## src/rtl/spi_slave_if.sv

```systemverilog
// Bundles the SPI pins and the host-side byte handshake of the SPI slave.
// The slave modport is the DUT view. The master modport is the view of
// whatever drives the pins and the host side.
interface spi_slave_if;
   logic [7:0] data_s;
   logic [7:0] spcon;
   logic       sck;
   logic       ssn;
   logic       mosi;
   logic       miso;
   logic       miso_oe;
   logic [7:0] data_r_s;
   logic       data_finish_s;
   logic       data_req_s;

   modport slave (
      input  data_s, spcon, sck, ssn, mosi,
      output miso, miso_oe, data_r_s, data_finish_s, data_req_s
   );

   modport master (
      output data_s, spcon, sck, ssn, mosi,
      input  miso, miso_oe, data_r_s, data_finish_s, data_req_s
   );
endinterface

```

## src/rtl/spi_slave.sv

```systemverilog
// 8-bit SPI slave that oversamples sck/ssn/mosi in the clk domain.
// It supports all four CPOL/CPHA modes and back-to-back bytes under one ssn.
// Received bytes are handed over with a one-cycle strobe. The next transmit
// byte is requested with a one-cycle strobe whenever it is captured.
module spi_slave #(
   parameter int SYNC_STAGES = 2
) (
   input logic       clk,
   input logic       rst_n,
   spi_slave_if.slave bus
);

   typedef enum logic {IDLE, ACTIVE} state_t;

   state_t state, state_nxt;

   logic [SYNC_STAGES-1:0] sck_sync, ssn_sync, mosi_sync;
   logic       sck_s, ssn_s, mosi_s;
   logic       sck_prev, sel_prev;
   logic       cpol_l, cpha_l;
   logic [7:0] tx_sr, rx_sr, data_r;
   logic [3:0] edge_cnt;
   logic       miso_r, finish_r, req_r;
   logic       sel, sel_rise, sck_edge, leading, trailing, sample_edge, byte_done;
   logic       unused_spcon;

   assign sck_s  = sck_sync[SYNC_STAGES-1];
   assign ssn_s  = ssn_sync[SYNC_STAGES-1];
   assign mosi_s = mosi_sync[SYNC_STAGES-1];

   assign sel         = ~ssn_s & bus.spcon[6];
   assign sel_rise    = sel & ~sel_prev;
   assign sck_edge    = sck_s ^ sck_prev;
   assign leading     = sck_edge & (sck_s != cpol_l);
   assign trailing    = sck_edge & (sck_s == cpol_l);
   assign sample_edge = cpha_l ? trailing : leading;
   assign byte_done   = (state == ACTIVE) && sample_edge &&
                        (edge_cnt == (cpha_l ? 4'd15 : 4'd14));
   assign unused_spcon = ^{bus.spcon[7], bus.spcon[5:3], bus.spcon[0]};

   // Synchronizer chains for the asynchronous pins, reset to the idle bus levels
   always_ff @(posedge clk) begin
      if (!rst_n) begin
         sck_sync  <= '0;
         ssn_sync  <= '1;
         mosi_sync <= '0;
      end else begin
         sck_sync  <= {sck_sync[SYNC_STAGES-2:0], bus.sck};
         ssn_sync  <= {ssn_sync[SYNC_STAGES-2:0], bus.ssn};
         mosi_sync <= {mosi_sync[SYNC_STAGES-2:0], bus.mosi};
      end
   end

   // State register
   always_ff @(posedge clk) begin
      if (!rst_n) begin
         state <= IDLE;
      end else begin
         state <= state_nxt;
      end
   end

   // Next state: enter on select rising, leave as soon as select drops
   always_comb begin
      state_nxt = state;
      unique case (state)
         IDLE:    if (sel_rise) state_nxt = ACTIVE;
         ACTIVE:  if (!sel)     state_nxt = IDLE;
         default: state_nxt = IDLE;
      endcase
   end

   // Shifters, edge counter and handshake strobes
   always_ff @(posedge clk) begin
      if (!rst_n) begin
         sck_prev <= 1'b0;
         sel_prev <= 1'b0;
         cpol_l   <= 1'b0;
         cpha_l   <= 1'b0;
         tx_sr    <= '0;
         rx_sr    <= '0;
         data_r   <= '0;
         edge_cnt <= '0;
         miso_r   <= 1'b0;
         finish_r <= 1'b0;
         req_r    <= 1'b0;
      end else begin
         sck_prev <= sck_s;
         sel_prev <= sel;
         finish_r <= byte_done;
         req_r    <= 1'b0;
         if (byte_done) begin
            data_r <= {rx_sr[6:0], mosi_s};
         end
         case (state)
            IDLE: begin
               miso_r   <= 1'b0;
               edge_cnt <= '0;
               if (sel_rise) begin
                  cpol_l <= bus.spcon[2];
                  cpha_l <= bus.spcon[1];
                  tx_sr  <= bus.data_s;
                  req_r  <= 1'b1;
                  rx_sr  <= '0;
                  if (!bus.spcon[1]) begin
                     miso_r <= bus.data_s[7];
                  end
               end
            end
            ACTIVE: begin
               if (!sel) begin
                  miso_r   <= 1'b0;
                  edge_cnt <= '0;
               end else if (sck_edge) begin
                  edge_cnt <= edge_cnt + 4'd1;
                  if (sample_edge) begin
                     rx_sr <= {rx_sr[6:0], mosi_s};
                  end
                  if (trailing && edge_cnt == 4'd15) begin
                     tx_sr <= bus.data_s;
                     req_r <= 1'b1;
                     if (!cpha_l) begin
                        miso_r <= bus.data_s[7];
                     end
                  end else if (!cpha_l && trailing) begin
                     miso_r <= tx_sr[6];
                     tx_sr  <= {tx_sr[6:0], 1'b0};
                  end else if (cpha_l && leading) begin
                     miso_r <= tx_sr[7];
                     tx_sr  <= {tx_sr[6:0], 1'b0};
                  end
               end
            end
            default: ;
         endcase
      end
   end

   // Outputs: the pad is driven only while a selection is active
   always_comb begin
      bus.miso_oe       = (state == ACTIVE);
      bus.miso          = (state == ACTIVE) & miso_r;
      bus.data_r_s      = data_r;
      bus.data_finish_s = finish_r;
      bus.data_req_s    = req_r;
   end

endmodule

```

## src/flat_wrapper.sv

```systemverilog
// flat-port wrapper written by rule: the top's interface ports become plain ports
module spi_slave_flat 
#(
   parameter int SYNC_STAGES = 2
)
  (clk, rst_n, bus_data_s, bus_spcon, bus_sck, bus_ssn, bus_mosi, bus_miso, bus_miso_oe, bus_data_r_s, bus_data_finish_s, bus_data_req_s);
  spi_slave_if bus_i ();
  input logic clk;
  input logic rst_n;
  input wire logic [$bits(bus_i.data_s)-1:0] bus_data_s;
  input wire logic [$bits(bus_i.spcon)-1:0] bus_spcon;
  input wire logic [$bits(bus_i.sck)-1:0] bus_sck;
  input wire logic [$bits(bus_i.ssn)-1:0] bus_ssn;
  input wire logic [$bits(bus_i.mosi)-1:0] bus_mosi;
  output wire logic [$bits(bus_i.miso)-1:0] bus_miso;
  output wire logic [$bits(bus_i.miso_oe)-1:0] bus_miso_oe;
  output wire logic [$bits(bus_i.data_r_s)-1:0] bus_data_r_s;
  output wire logic [$bits(bus_i.data_finish_s)-1:0] bus_data_finish_s;
  output wire logic [$bits(bus_i.data_req_s)-1:0] bus_data_req_s;
  assign bus_i.data_s = bus_data_s;
  assign bus_i.spcon = bus_spcon;
  assign bus_i.sck = bus_sck;
  assign bus_i.ssn = bus_ssn;
  assign bus_i.mosi = bus_mosi;
  assign bus_miso = bus_i.miso;
  assign bus_miso_oe = bus_i.miso_oe;
  assign bus_data_r_s = bus_i.data_r_s;
  assign bus_data_finish_s = bus_i.data_finish_s;
  assign bus_data_req_s = bus_i.data_req_s;
  spi_slave #(.SYNC_STAGES(SYNC_STAGES)) u_core (.clk(clk), .rst_n(rst_n), .bus(bus_i));
endmodule
```

## config.mk

```make
export PLATFORM = ihp-sg13g2
export DESIGN_NAME = spi_slave_flat
export DESIGN_NICKNAME = d
export VERILOG_FILES = /design/src/rtl/spi_slave_if.sv /design/src/rtl/spi_slave.sv /design/src/flat_wrapper.sv
export SDC_FILE = /design/constraint.sdc
export NUM_CORES = 1
export LEC_CHECK = 0
export BUFFER_PORTS_ARGS = -buffer_cell sg13g2_buf_2
export CORE_MARGIN = 20
export CORE_UTILIZATION = 30
export CTS_CLUSTER_SIZE = 4
export DETAILED_ROUTE_END_ITERATION = 16
export MAX_ROUTING_LAYER = Metal4
export PLACE_DENSITY = 0.52
export SLEW_MARGIN = 20
export SYNTH_ARGS = -nofsm -noshare
export SYNTH_HDL_FRONTEND = slang
export SYNTH_SLANG_ARGS = --single-unit
```

## constraint.sdc

```tcl
create_clock -name clk -period 2.8 [get_ports clk]
set_clock_uncertainty 0.05 [all_clocks]
set_input_delay 0.14 -clock clk [delete_from_list [all_inputs] [get_ports clk]]
set_output_delay 0.14 -clock clk [all_outputs]
set_load 0.03 [all_outputs]
```

======== Word level (Yosys, flattened, before mapping) ========
Index checks and enable logic that the tools add are counted.
storage, ports and cells
  register bits ........................... 41
  input port bits ......................... 21
cells by class
  $add $sub $neg .......................... 1
  equal/unequal tests ..................... 12
  muxes and demuxes ....................... 33
  bitwise logic cells ..................... 9
  reduce and logical (&&, ||, !) cells .... 10
operators with widths
  kind                                                    number
  two-way mux 8 bit                                       6
  two-way mux 7 bit                                       4
  case mux 8 bit (2 select lines)                         1
  two-way mux 1 bit                                       15
  case mux 7 bit (2 select lines)                         1
  two-way mux 4 bit                                       2
  inequality test 4 bit (second input constant)           2
  case mux 4 bit (2 select lines)                         1
  AND reduction 4 bit                                     2
  inequality test 2 bit (second input constant)           3
  case mux 1 bit (2 select lines)                         3
  AND 1 bit                                               5
  logical AND 1 bit                                       5
  inequality test 5 bit (second input constant)           1
  adder 4 x 1 -> 4 bit (second input constant)            1
  == test 4 bit                                           1
  == test 4 bit (second input constant)                   1
  inequality test 3 bit (second input constant)           1
  inverter 1 bit                                          3
  AND reduction 3 bit                                     1
  inequality test 2 x 1 -> 1 bit (second input constant)  1
  AND reduction 2 bit                                     1
  == test 1 bit                                           1
  logical NOT 1 bit                                       1
  other kinds (2)                                         2

======== Depth between registers and ports, before layout ========
Gate-level depths: netlist of the first run.
  depth after elaboration ................. 9
  mapped depth ............................ 6

======== Least setup slack after synthesis of the first run ========
Ideal clock, no wire load.
  path type ............................... register to register
  start ................................... reg u_core.cpol_l
  end ..................................... reg u_core.tx_sr[3]
  library setup time ...................... 0.138 ns
  arrival time ............................ 1.185 ns
  setup slack ............................. 1.427 ns
  stages on the path, launching flop included .. 7
  buffers on the path ..................... 1
  period minus slack after synthesis ...... 1.373 ns
  cells stage by stage .................... dfrbpq_1 xor2_1 mux2_1 a221oi_1 buf_2 a21oi_1 a221oi_1
between the ends
  word-level cells in the longest chain between the ends .. 8
RTL lines
  element                          line              text
  start: declaration               spi_slave.sv:20   logic cpol_l, cpha_l;
  start signal: assignment         spi_slave.sv:100  cpol_l <= bus.spcon[2];
  == test 1 bit                    spi_slave.sv:35   assign trailing = sck_edge & (sck_s == cpol_l);
  AND 1 bit                        spi_slave.sv:35
  logical AND 1 bit                spi_slave.sv:125  end else if (!cpha_l && trailing) begin
  two-way mux 8 bit                spi_slave.sv:125
  two-way mux 8 bit                spi_slave.sv:119  if (trailing && edge_cnt == 4'd15) begin
  two-way mux 8 bit                spi_slave.sv:114  end else if (sck_edge) begin
  two-way mux 8 bit                spi_slave.sv:111  if (!sel) begin
  case mux 8 bit (2 select lines)  spi_slave.sv:95   case (state)
  end signal: assignment           spi_slave.sv:102  tx_sr <= bus.data_s;
  end signal: assignment           spi_slave.sv:120  tx_sr <= bus.data_s;
  end signal: assignment           spi_slave.sv:127  tx_sr <= {tx_sr[6:0], 1'b0};
  end: declaration                 spi_slave.sv:21   logic [7:0] tx_sr, rx_sr, data_r;
Parallel ways exist; a longest one is shown, timed or not. The select of a mux whose other input is x is not followed.
A chain may end at the register's enable or synchronous reset.

======== Worst setup path after layout of the first run ========
  start ................................... reg u_core.cpol_l
  end ..................................... reg u_core.tx_sr[4]
Same word-level chain as after synthesis.

==> metrics.txt, run 1 <==
die area 0.0219 sq mm; I/O pins 33; PD cells 261 mW/mm^2; global-route Metal2 utilization 0.0967; grt ovf 0; Post-synth top cells 41 x dfrbpq_1, 29 x a21oi_1, 22 x nand2b_1, 21 x nand2_1, 15 x inv_1; post-route ant nets 0; CP Capture Type flop; Final Max Tran Viols 0; syn avg cell area 17.2 sq um; total track usage 0.0543; cell count after synthesis 203; Root Buffer buf_4; Placeable Area 0.0110 sq mm; Metal4 Usage GRT 0; area share of the leading cell type in the synthesized netlist 0.574; Synth Flop Type dfrbpq_1; worst setup path category flop to flop; vias in the first global route 1628; Worst-path clk slew 0.05 ns; DRC viols 0; area of the multi-input gates 0.00134 sq mm; flop2flop setup slack 1.07 ns; fill count 730; Layout area overhead 21.8%; final cycle utilization of the critical path 0.617; Max Cap Violations 0; row count 27; Die Ht 148 microns; Fmax achieved 0.578 GHz; WL Metal3 2.57 mm; initial antenna violation count 0; Sequential Area 0.00201 sq mm; max_slew headroom 0.828; fraction of layout cells with a size suffix above 1 0.137; final instance area 0.00426 sq mm; Critical path origin u_core.cpol_l; Die X 148 microns; max-fanout violation count 0; DP HPWL 4.26 mm; HP Class primary input to flop; clock sinks 41; number of port buffers 27; FF-to-FF Start u_core.cpol_l; WP data required 2.84 ns; wire length on Metal4 40 microns; cell taking the most area after synthesis dfrbpq_1; clock buffer depth 2; hold path startpoint bus_ssn; WL final 5.84 mm; post-synthesis sequential area ratio 0.574; Final Non-Filler Cells 292; Final Hold Viols 0; Tap Count 0; Setup TNS 0 ns; GR Util Metal3 0.0633; Vias 1501; Starting Density 0.319; post-CTS sizing 0; CP arrival 1.76 ns; worst skew pair latency 0.23 ns; CTS tree done; Tightest Pin Transition 0.432 ns; hold_buf cts 1; top-count cell post-synth dfrbpq_1; critical path peak fanout 8; GR peak layer Metal2; initial DRC count 87; Final min period 1.73 ns; status finished clean; CTS Buf Count 9; CP Launch Type flop; H-tree Lvls 3; Post-Syn Area 0.00350 sq mm; gpl congestion 0.600; antenna cell count 0; first-pass GRT wire length 9.44 mm; RSZ-0062 raised after global routing no; VDD IR-drop max 0.00339 V; Seq cells post-synth 41; Area contributors post-synth dfrbpq_1 57%, a21oi_1 7.5%, nand2b_1 5.7%; post-CTS setup buffers 0; routed length on Metal2 3.23 mm; placed insts 274; Post-DP Area 0.00406 sq mm; Leak 426 nW; final setup margin 1.07 ns; synth warn 1; # setup viols final 0; vias per cell 5.14; fin nets 308; post-synthesis cell type count 26; DR pass1 iterations 4; wire per inst 20.0 microns; worst slack at placement 1.06 ns; largest net degree at the start of global routing 9
report_power, final:
group	switching, W	internal [W]
sequential	0.00000343	0.000798
combinational	0.0000245	0.0000188
clock	0.000141	0.000126
total	0.000169	0.000943
metrics by stage:
| step | power [W] | util | hold slack, ns |
|---|---|---|---|
| 2_1_floorplan | 0.000838 | - | 0.181 |
| 3_5_place_dp | 0.000853 | 0.370 | 0.201 |
| 4_1_cts | 0.00112 | 0.387 | 0.00453 |
| 6_report | 0.00111 | 0.388 | 0.0311 |
| 3_3_place_gp | 0.000853 | 0.370 | 0.201 |
| 5_1_grt | 0.00115 | 0.388 | 0.00347 |
metal layers:
metal,part of all wire,vias to the layer above
Metal1,-,854
Metal2,0.55,635
Metal3,0.44,12
Metal4,0.0069,0
Metal5,0,-
path summary, 6_finish.rpt:
kind	endpoint	cells after the start
max	u_core.tx_sr[4]	6
min	u_core.ssn_sync[0]	2
max reg2reg	u_core.tx_sr[4]	6
min reg2reg	u_core.mosi_sync[1]	1
cells by family after synthesis:
family	count (synthesis)	share of synthesized area
other cells	1	0.00207
xor+xnor	4	0.0166
flops	41	0.574
compound gates	44	0.134
mux	4	0.0218
buf+inv	23	0.0405
simple gates	86	0.211
cells in the final DEF, fill, tap and decap left out, types with 2 or more instances in the layout:
master          n
buf_2          27
inv_1          22
xor2_1          3
nor2_1          9
nand3_1         9
buf_1          12
a21o_1          2
nand2b_1       22
a221oi_1       10
mux2_1          2
mux2_2          2
nand4_1         2
nor2b_1         4
buf_4           9
a21oi_1        29
dlygate4sd3_1   2
and2_1         10
tiehi          41
or2_1           3
nand2_1        21
dfrbpq_1       41
nor3_1          4
critical path, cell delays in order, from the launching register on:
cell and delay, ns:
dfrbpq_1 0.26, xor2_1 0.18, mux2_1 0.22, a221oi_1 0.40, buf_1 0.25, a21oi_1 0.06, a221oi_1 0.15
area by class of cell:
type,instances,share of cell area
Clock buffer,9,0.0307
Inverter,15,0.0192
Timing Repair Buffer,41,0.0856
Clock inverter,7,0.00894
Tie cell,41,0.0698
Multi-Input combinational cell,138,0.315
Sequential cell,41,0.471
flip-flops by register name, summed over array words and instances, names as in the netlist, 2 cells and up:
register             count
u_core.bus.data_r_s      8
u_core.rx_sr             7
u_core.tx_sr             8
u_core.mosi_sync         2
u_core.ssn_sync          2
u_core.sck_sync          2
u_core.edge_cnt          4
(Power assumes the default switching activity.)
==> run 2, diff against run 1 <==
==> constraint.sdc (replaced) <==
create_clock -name clk -period 1.6 [get_ports clk]
set_clock_uncertainty 0.05 [all_clocks]
set_input_delay 0.08 -clock clk [delete_from_list [all_inputs] [get_ports clk]]
set_output_delay 0.08 -clock clk [all_outputs]
set_load 0.03 [all_outputs]
==> run 2 against run 1 <==
Net effect: global-route usage up 0.19 points; die area unchanged; final cell count up 5.5%; hold slack better by 0.032 ns; clock power up 76%; cell area up 4.9%; sequential share of layout area down 2.2 points; via count up 3.3%; first-iteration DRC count down 36%.
==> metrics.txt, run 2 (synthesized netlist as in run 1, its figures left out) <==
antenna cell count 0 (unchanged); critical path peak fanout 7 (was 8); Starting Density 0.319 (unchanged); Layout area overhead 27.9% (was 21.8%); Final min period 1.43 ns (was 1.73 ns); Internal 0.00166 W (was 0.000943 W); clock share of power 0.239 (was 0.240); slowest stage delay, CP 0.25 ns (was 0.40 ns); vias in the first global route 1731 (was 1628); Final Hold Viols 0 (unchanged); # setup viols final 0 (unchanged); CTS tree done (unchanged); max-fanout violation count 0 (unchanged); worst skew pair latency 0.23 ns (about the same); hold_ws 0.0631 ns (was 0.0311 ns); first-pass GRT wire length 9.89 mm (was 9.44 mm); CP Cell Sequence nor2b_1, mux2_2, a21o_1, buf_1, nand2_1, a221oi_1 (was xor2_1, mux2_1, a221oi_1, buf_1, a21oi_1, a221oi_1); most frequent cells in the layout 41 x dfrbpq_1, 41 x tiehi, 29 x a21oi_1, 29 x buf_2 (was 41 x dfrbpq_1, 41 x tiehi, 29 x a21oi_1, 27 x buf_2); VDD IR-drop max 0.00229 V (was 0.00339 V); sw frac 0.153 (was 0.152); fraction of layout cells with a size suffix above 1 0.136 (was 0.137); Tightest Pin Transition 0.305 ns (was 0.432 ns); I/O pins 33 (unchanged); max_slew headroom 0.878 (was 0.828); H-tree Lvls 3 (unchanged); Sequential Area 0.00201 sq mm (unchanged); Setup TNS 0 ns (unchanged); Die X 148 microns (unchanged); Fmax achieved 0.701 GHz (was 0.578 GHz); Max Cap Violations 0 (unchanged); gpl congestion 0.601 (was 0.600); Seq pwr share 0.714 (was 0.721); total track usage 0.0562 (was 0.0543); grt ovf 0 (unchanged); largest net degree at the start of global routing 9 (unchanged); CP Capture Type flop (unchanged); combinational share of power 0.047 (was 0.039); CP max stage cell dfrbpq_1 (was a221oi_1); Leak 417 nW (was 426 nW); DR pass1 iterations 4 (unchanged); die area 0.0219 sq mm (unchanged); initial DRC count 56 (was 87); WP data required 1.64 ns (was 2.84 ns); RSZ-0062 raised after global routing no (unchanged); area of the multi-input gates 0.00134 sq mm (unchanged); CP arrival 1.47 ns (was 1.76 ns); PD cells 439 mW/mm^2 (was 261 mW/mm^2); status finished clean (unchanged); Root Buffer buf_4 (unchanged); Vias 1550 (was 1501); wire per inst 18.9 microns (was 20.0 microns); worst setup path category flop to flop (unchanged); WL final 5.81 mm (was 5.84 mm); CP Launch Type flop (unchanged); Die Ht 148 microns (unchanged); Worst-path clk slew 0.05 ns (about the same); final cycle utilization of the critical path 0.891 (was 0.617); clock buffer depth 2 (unchanged); vias per cell 5.03 (was 5.14); wire length on Metal4 54 microns (was 40 microns); row count 27 (unchanged); WL Metal3 2.60 mm (was 2.57 mm); HP Class primary input to flop (unchanged); fill count 710 (was 730); Final Max Tran Viols 0 (unchanged); initial antenna violation count 0 (unchanged); Switch Pwr 0.000301 W (was 0.000169 W); number of port buffers 27 (unchanged); routed length on Metal2 3.15 mm (was 3.23 mm); DP HPWL 4.23 mm (was 4.26 mm); clock sinks 41 (unchanged); DRC viols 0 (unchanged); Placeable Area 0.0110 sq mm (unchanged); CTS Buf Count 9 (unchanged); Tap Count 0 (unchanged); fin nets 324 (was 308); post-route ant nets 0 (unchanged)
## run 2: timing repair
item | in CTS | in global routing
hold buffers | 12 | 0
gates resized for setup | 0 | 0
hold endpoints to repair | 12 | 0
setup buffers | 0 | 2
setup endpoints to repair | 0 | 3
## run 2: stage by stage
| step | utilization | setup slack, ns | power, W | std cells | instance area, sq um |
|---|---|---|---|---|---|
| final | 0.408 | 0.174 | 0.00197 | 308 | 4470 |
| after global routing | 0.408 | 0.0190 | 0.00204 | 308 | 4470 |
| after CTS | 0.406 | 0.0607 | 0.00199 | 306 | 4460 |
| after detailed placement | 0.373 | 0.0845 | 0.00149 | 278 | 4090 |
| after global placement | 0.373 | 0.0986 | 0.00149 | 278 | 4090 |
| after floorplan | - | 0.227 | 0.00147 | 243 | 3790 |
## run 2: final timing paths
| path | slack (ns) | to | depth (start not counted) | startpoint |
|---|---|---|---|---|
| worst min register to register | 0.21 | u_core.sck_sync[1] | 1 | u_core.sck_sync[0] |
| worst max-delay path | 0.17 | u_core.tx_sr[3] | 6 | u_core.sck_sync[1] |
| worst max register to register | 0.17 | u_core.tx_sr[3] | 6 | u_core.sck_sync[1] |
| worst min-delay path | 0.06 | u_core.tx_sr[6] | 4 | bus_data_s[6] |
## run 2: area by class of cell
| type | count | share of cell area |
|---|---|---|
| Sequential cell | 41 | 0.449 |
| Multi-Input combinational cell | 138 | 0.300 |
| Timing Repair Buffer | 57 | 0.129 |
| Tie cell | 41 | 0.0665 |
| Clock buffer | 9 | 0.0292 |
| Inverter | 15 | 0.0183 |
| Clock inverter | 7 | 0.00852 |
## run 2: power by group through the flow
| stage | clock, W | combinational, W | sequential (W) |
|---|---|---|---|
| 2_1_floorplan | 0 | 0.0000469 | 0.00142 |
| 4_1_cts | 0.000492 | 0.0000910 | 0.00140 |
| 3_3_place_gp | 0 | 0.0000727 | 0.00142 |
| 6_report | 0.000470 | 0.0000922 | 0.00140 |
| 3_5_place_dp | 0 | 0.0000730 | 0.00142 |
| 5_1_grt | 0.000536 | 0.000104 | 0.00140 |
## run 2: layer usage
layer   global-route usage  up-vias  share of wire
Metal1                   -      882              -
Metal2               0.102      659           0.54
Metal3              0.0638        9           0.45
Metal4                   0        0         0.0093
Metal5                   -        -              0
## run 2: worst max-delay path: cells and delay by family, from the launching register on
kind / cells / cell delay, ns
compound gates: 2 / 0.32
buf+inv: 1 / 0.14
flops: 1 / 0.25
mux: 1 / 0.20
simple gates: 2 / 0.32
==> run 3, diff against run 2 <==
--- a/config.mk
+++ b/config.mk
@@ -11,7 +11,6 @@
 export CTS_CLUSTER_SIZE = 4
 export DETAILED_ROUTE_END_ITERATION = 16
 export MAX_ROUTING_LAYER = Metal4
-export PLACE_DENSITY = 0.52
 export SLEW_MARGIN = 20
 export SYNTH_ARGS = -nofsm -noshare
 export SYNTH_HDL_FRONTEND = slang
==> run 3 against run 2 <==
Net effect: global-route usage fell by 0.12 points; sequential power hardly changed; cell area down 0.20%.
==> metrics.txt, run 3 (synthesized netlist as in run 1, its figures left out) <==
status finished clean (unchanged); Fmax achieved 0.683 GHz (was 0.701 GHz); worst setup path category flop to flop (unchanged); DP HPWL 4.39 mm (was 4.23 mm); Endpoint, Worst Hold u_core.cpha_l (was u_core.tx_sr[6]); Internal 0.00166 W (about the same); initial antenna violation count 0 (unchanged); I/O pins 33 (unchanged); Tap Count 0 (unchanged); fraction of layout cells with a size suffix above 1 0.134 (was 0.136); DRC viols 0 (unchanged); CTS Buf Count 9 (unchanged); fill count 719 (was 710); antenna cell count 0 (unchanged); number of port buffers 27 (unchanged); CP Launch Type flop (unchanged); flop2flop setup slack 0.14 ns (was 0.17 ns); Die X 148 microns (unchanged); DR pass1 iterations 4 (unchanged); gpl congestion 0.612 (was 0.601); grt ovf 0 (unchanged); CP arrival 1.50 ns (was 1.47 ns); area of the multi-input gates 0.00134 sq mm (unchanged); HP Class primary input to flop (unchanged); sw frac 0.151 (was 0.153); WP data required 1.64 ns (about the same); worst skew pair latency 0.23 ns (about the same); row count 27 (unchanged); post-route ant nets 0 (unchanged); WL final 5.82 mm (was 5.81 mm); Final min period 1.46 ns (was 1.43 ns); Seq pwr share 0.716 (was 0.714); clock buffer depth 2 (unchanged); wire per inst 18.9 microns (about the same); Worst-path clk slew 0.05 ns (about the same); FF-to-FF Start u_core.cpha_l (was u_core.sck_sync[1]); largest net degree at the start of global routing 9 (unchanged); Hold Crit Depth 3 (was 4); vias in the first global route 1687 (was 1731); RSZ-0062 raised after global routing no (unchanged); final instance area 0.00446 sq mm (was 0.00447 sq mm); final cycle utilization of the critical path 0.915 (was 0.891); Max Cap Violations 0 (unchanged); combinational share of power 0.046 (was 0.047); post-CTS sizing 0 (unchanged); hold_ws 0.0477 ns (was 0.0631 ns); Sequential Area 0.00201 sq mm (unchanged); first-pass GRT wire length 9.78 mm (was 9.89 mm); Root Buffer buf_4 (unchanged); Layout area overhead 27.6% (was 27.9%); Final Hold Viols 0 (unchanged); max_slew headroom 0.914 (was 0.878); worst r2r dst u_core.tx_sr[4] (was u_core.tx_sr[3]); VDD IR-drop max 0.00570 V (was 0.00229 V); CTS tree done (unchanged); most frequent cells in the layout 41 x dfrbpq_1, 41 x tiehi, 29 x a21oi_1, 28 x buf_2 (was 41 x dfrbpq_1, 41 x tiehi, 29 x a21oi_1, 29 x buf_2); Tightest Pin Transition 0.214 ns (was 0.305 ns); hold path startpoint rst_n (was bus_data_s[6]); Starting Density 0.319 (unchanged); critical path peak fanout 6 (was 7); clock share of power 0.237 (was 0.239); Leak 417 nW (about the same); Vias 1562 (was 1550); Post-DP Area 0.00408 sq mm (was 0.00409 sq mm); Final Max Tran Viols 0 (unchanged); vias per cell 5.09 (was 5.03); Total Power 0.00196 W (was 0.00197 W); PD cells 439 mW/mm^2 (about the same); Placeable Area 0.0110 sq mm (unchanged); die area 0.0219 sq mm (unchanged); clock sinks 41 (unchanged); initial DRC count 56 (unchanged); fin nets 323 (was 324); max-fanout violation count 0 (unchanged); # setup viols final 0 (unchanged); Switch Pwr 0.000295 W (was 0.000301 W); H-tree Lvls 3 (unchanged); Die Ht 148 microns (unchanged); CP Capture Type flop (unchanged); reg2reg path depth 8 (was 6); total track usage 0.0550 (was 0.0562); Setup TNS 0 ns (unchanged)
run 3: cell count changes in the layout (fill, tap and decap cells not counted):
cell | before | now
buf_2 | 29 | 28
run 3: layout make-up:
type	count	area share
tie	41	0.0667
timing repair buffer	56	0.127
inverter	15	0.0183
clock buffer	9	0.0293
clock inverter	7	0.00854
sequential	41	0.450
multi-input combinational	138	0.300
run 3: how the worst max path moves through the flow:
stage | from | endpoint | slack, ns | cells past startpoint
2_1_floorplan | u_core.cpol_l | u_core.tx_sr[3] | 0.23 | 6
3_3_place_gp | u_core.cpol_l | u_core.tx_sr[3] | 0.15 | 6
3_5_place_dp | u_core.cpol_l | u_core.tx_sr[1] | 0.06 | 6
4_1_cts | u_core.cpol_l | u_core.tx_sr[1] | 0.05 | 6
5_1_grt | u_core.cpha_l | u_core.tx_sr[2] | 0.04 | 7
6_report | u_core.cpha_l | u_core.tx_sr[4] | 0.14 | 8
run 3: stage by stage:
| step | setup slack [ns] | std cells | utilization |
|---|---|---|---|
| after floorplan | 0.227 | 243 | - |
| after global placement | 0.148 | 277 | 0.372 |
| after detailed placement | 0.0637 | 277 | 0.372 |
| after CTS | 0.0490 | 305 | 0.405 |
| after global routing | 0.0415 | 307 | 0.407 |
| final | 0.137 | 307 | 0.407 |
run 3: power groups by stage:
stage | combinational [W] | sequential, W | clock [W]
5_1_grt | 0.000103 | 0.00140 | 0.000524
3_3_place_gp | 0.0000703 | 0.00142 | 0
4_1_cts | 0.0000894 | 0.00140 | 0.000484
6_report | 0.0000909 | 0.00140 | 0.000465
2_1_floorplan | 0.0000469 | 0.00142 | 0
3_5_place_dp | 0.0000711 | 0.00142 | 0
run 3: repair_timing:
item	in CTS	in global routing
hold endpoints to repair	13	0
setup buffers	0	2
endpoints found under the setup margin	0	3
hold buffers	12	0
run 3: worst max-delay path: stages (launching register included):
cell	delay, ns
dfrbpq_1	0.26
xor2_1	0.18
mux2_1	0.22
a221oi_1	0.14
buf_2	0.12
buf_1	0.07
buf_1	0.09
a21oi_1	0.04
a221oi_1	0.14
run 3: layer usage:
metal	wire [microns]	vias up	GRT usage
Metal5	0	-	-
Metal2	3100	662	0.0990
Metal1	-	881	-
Metal4	102	0	0
Metal3	2610	19	0.0633
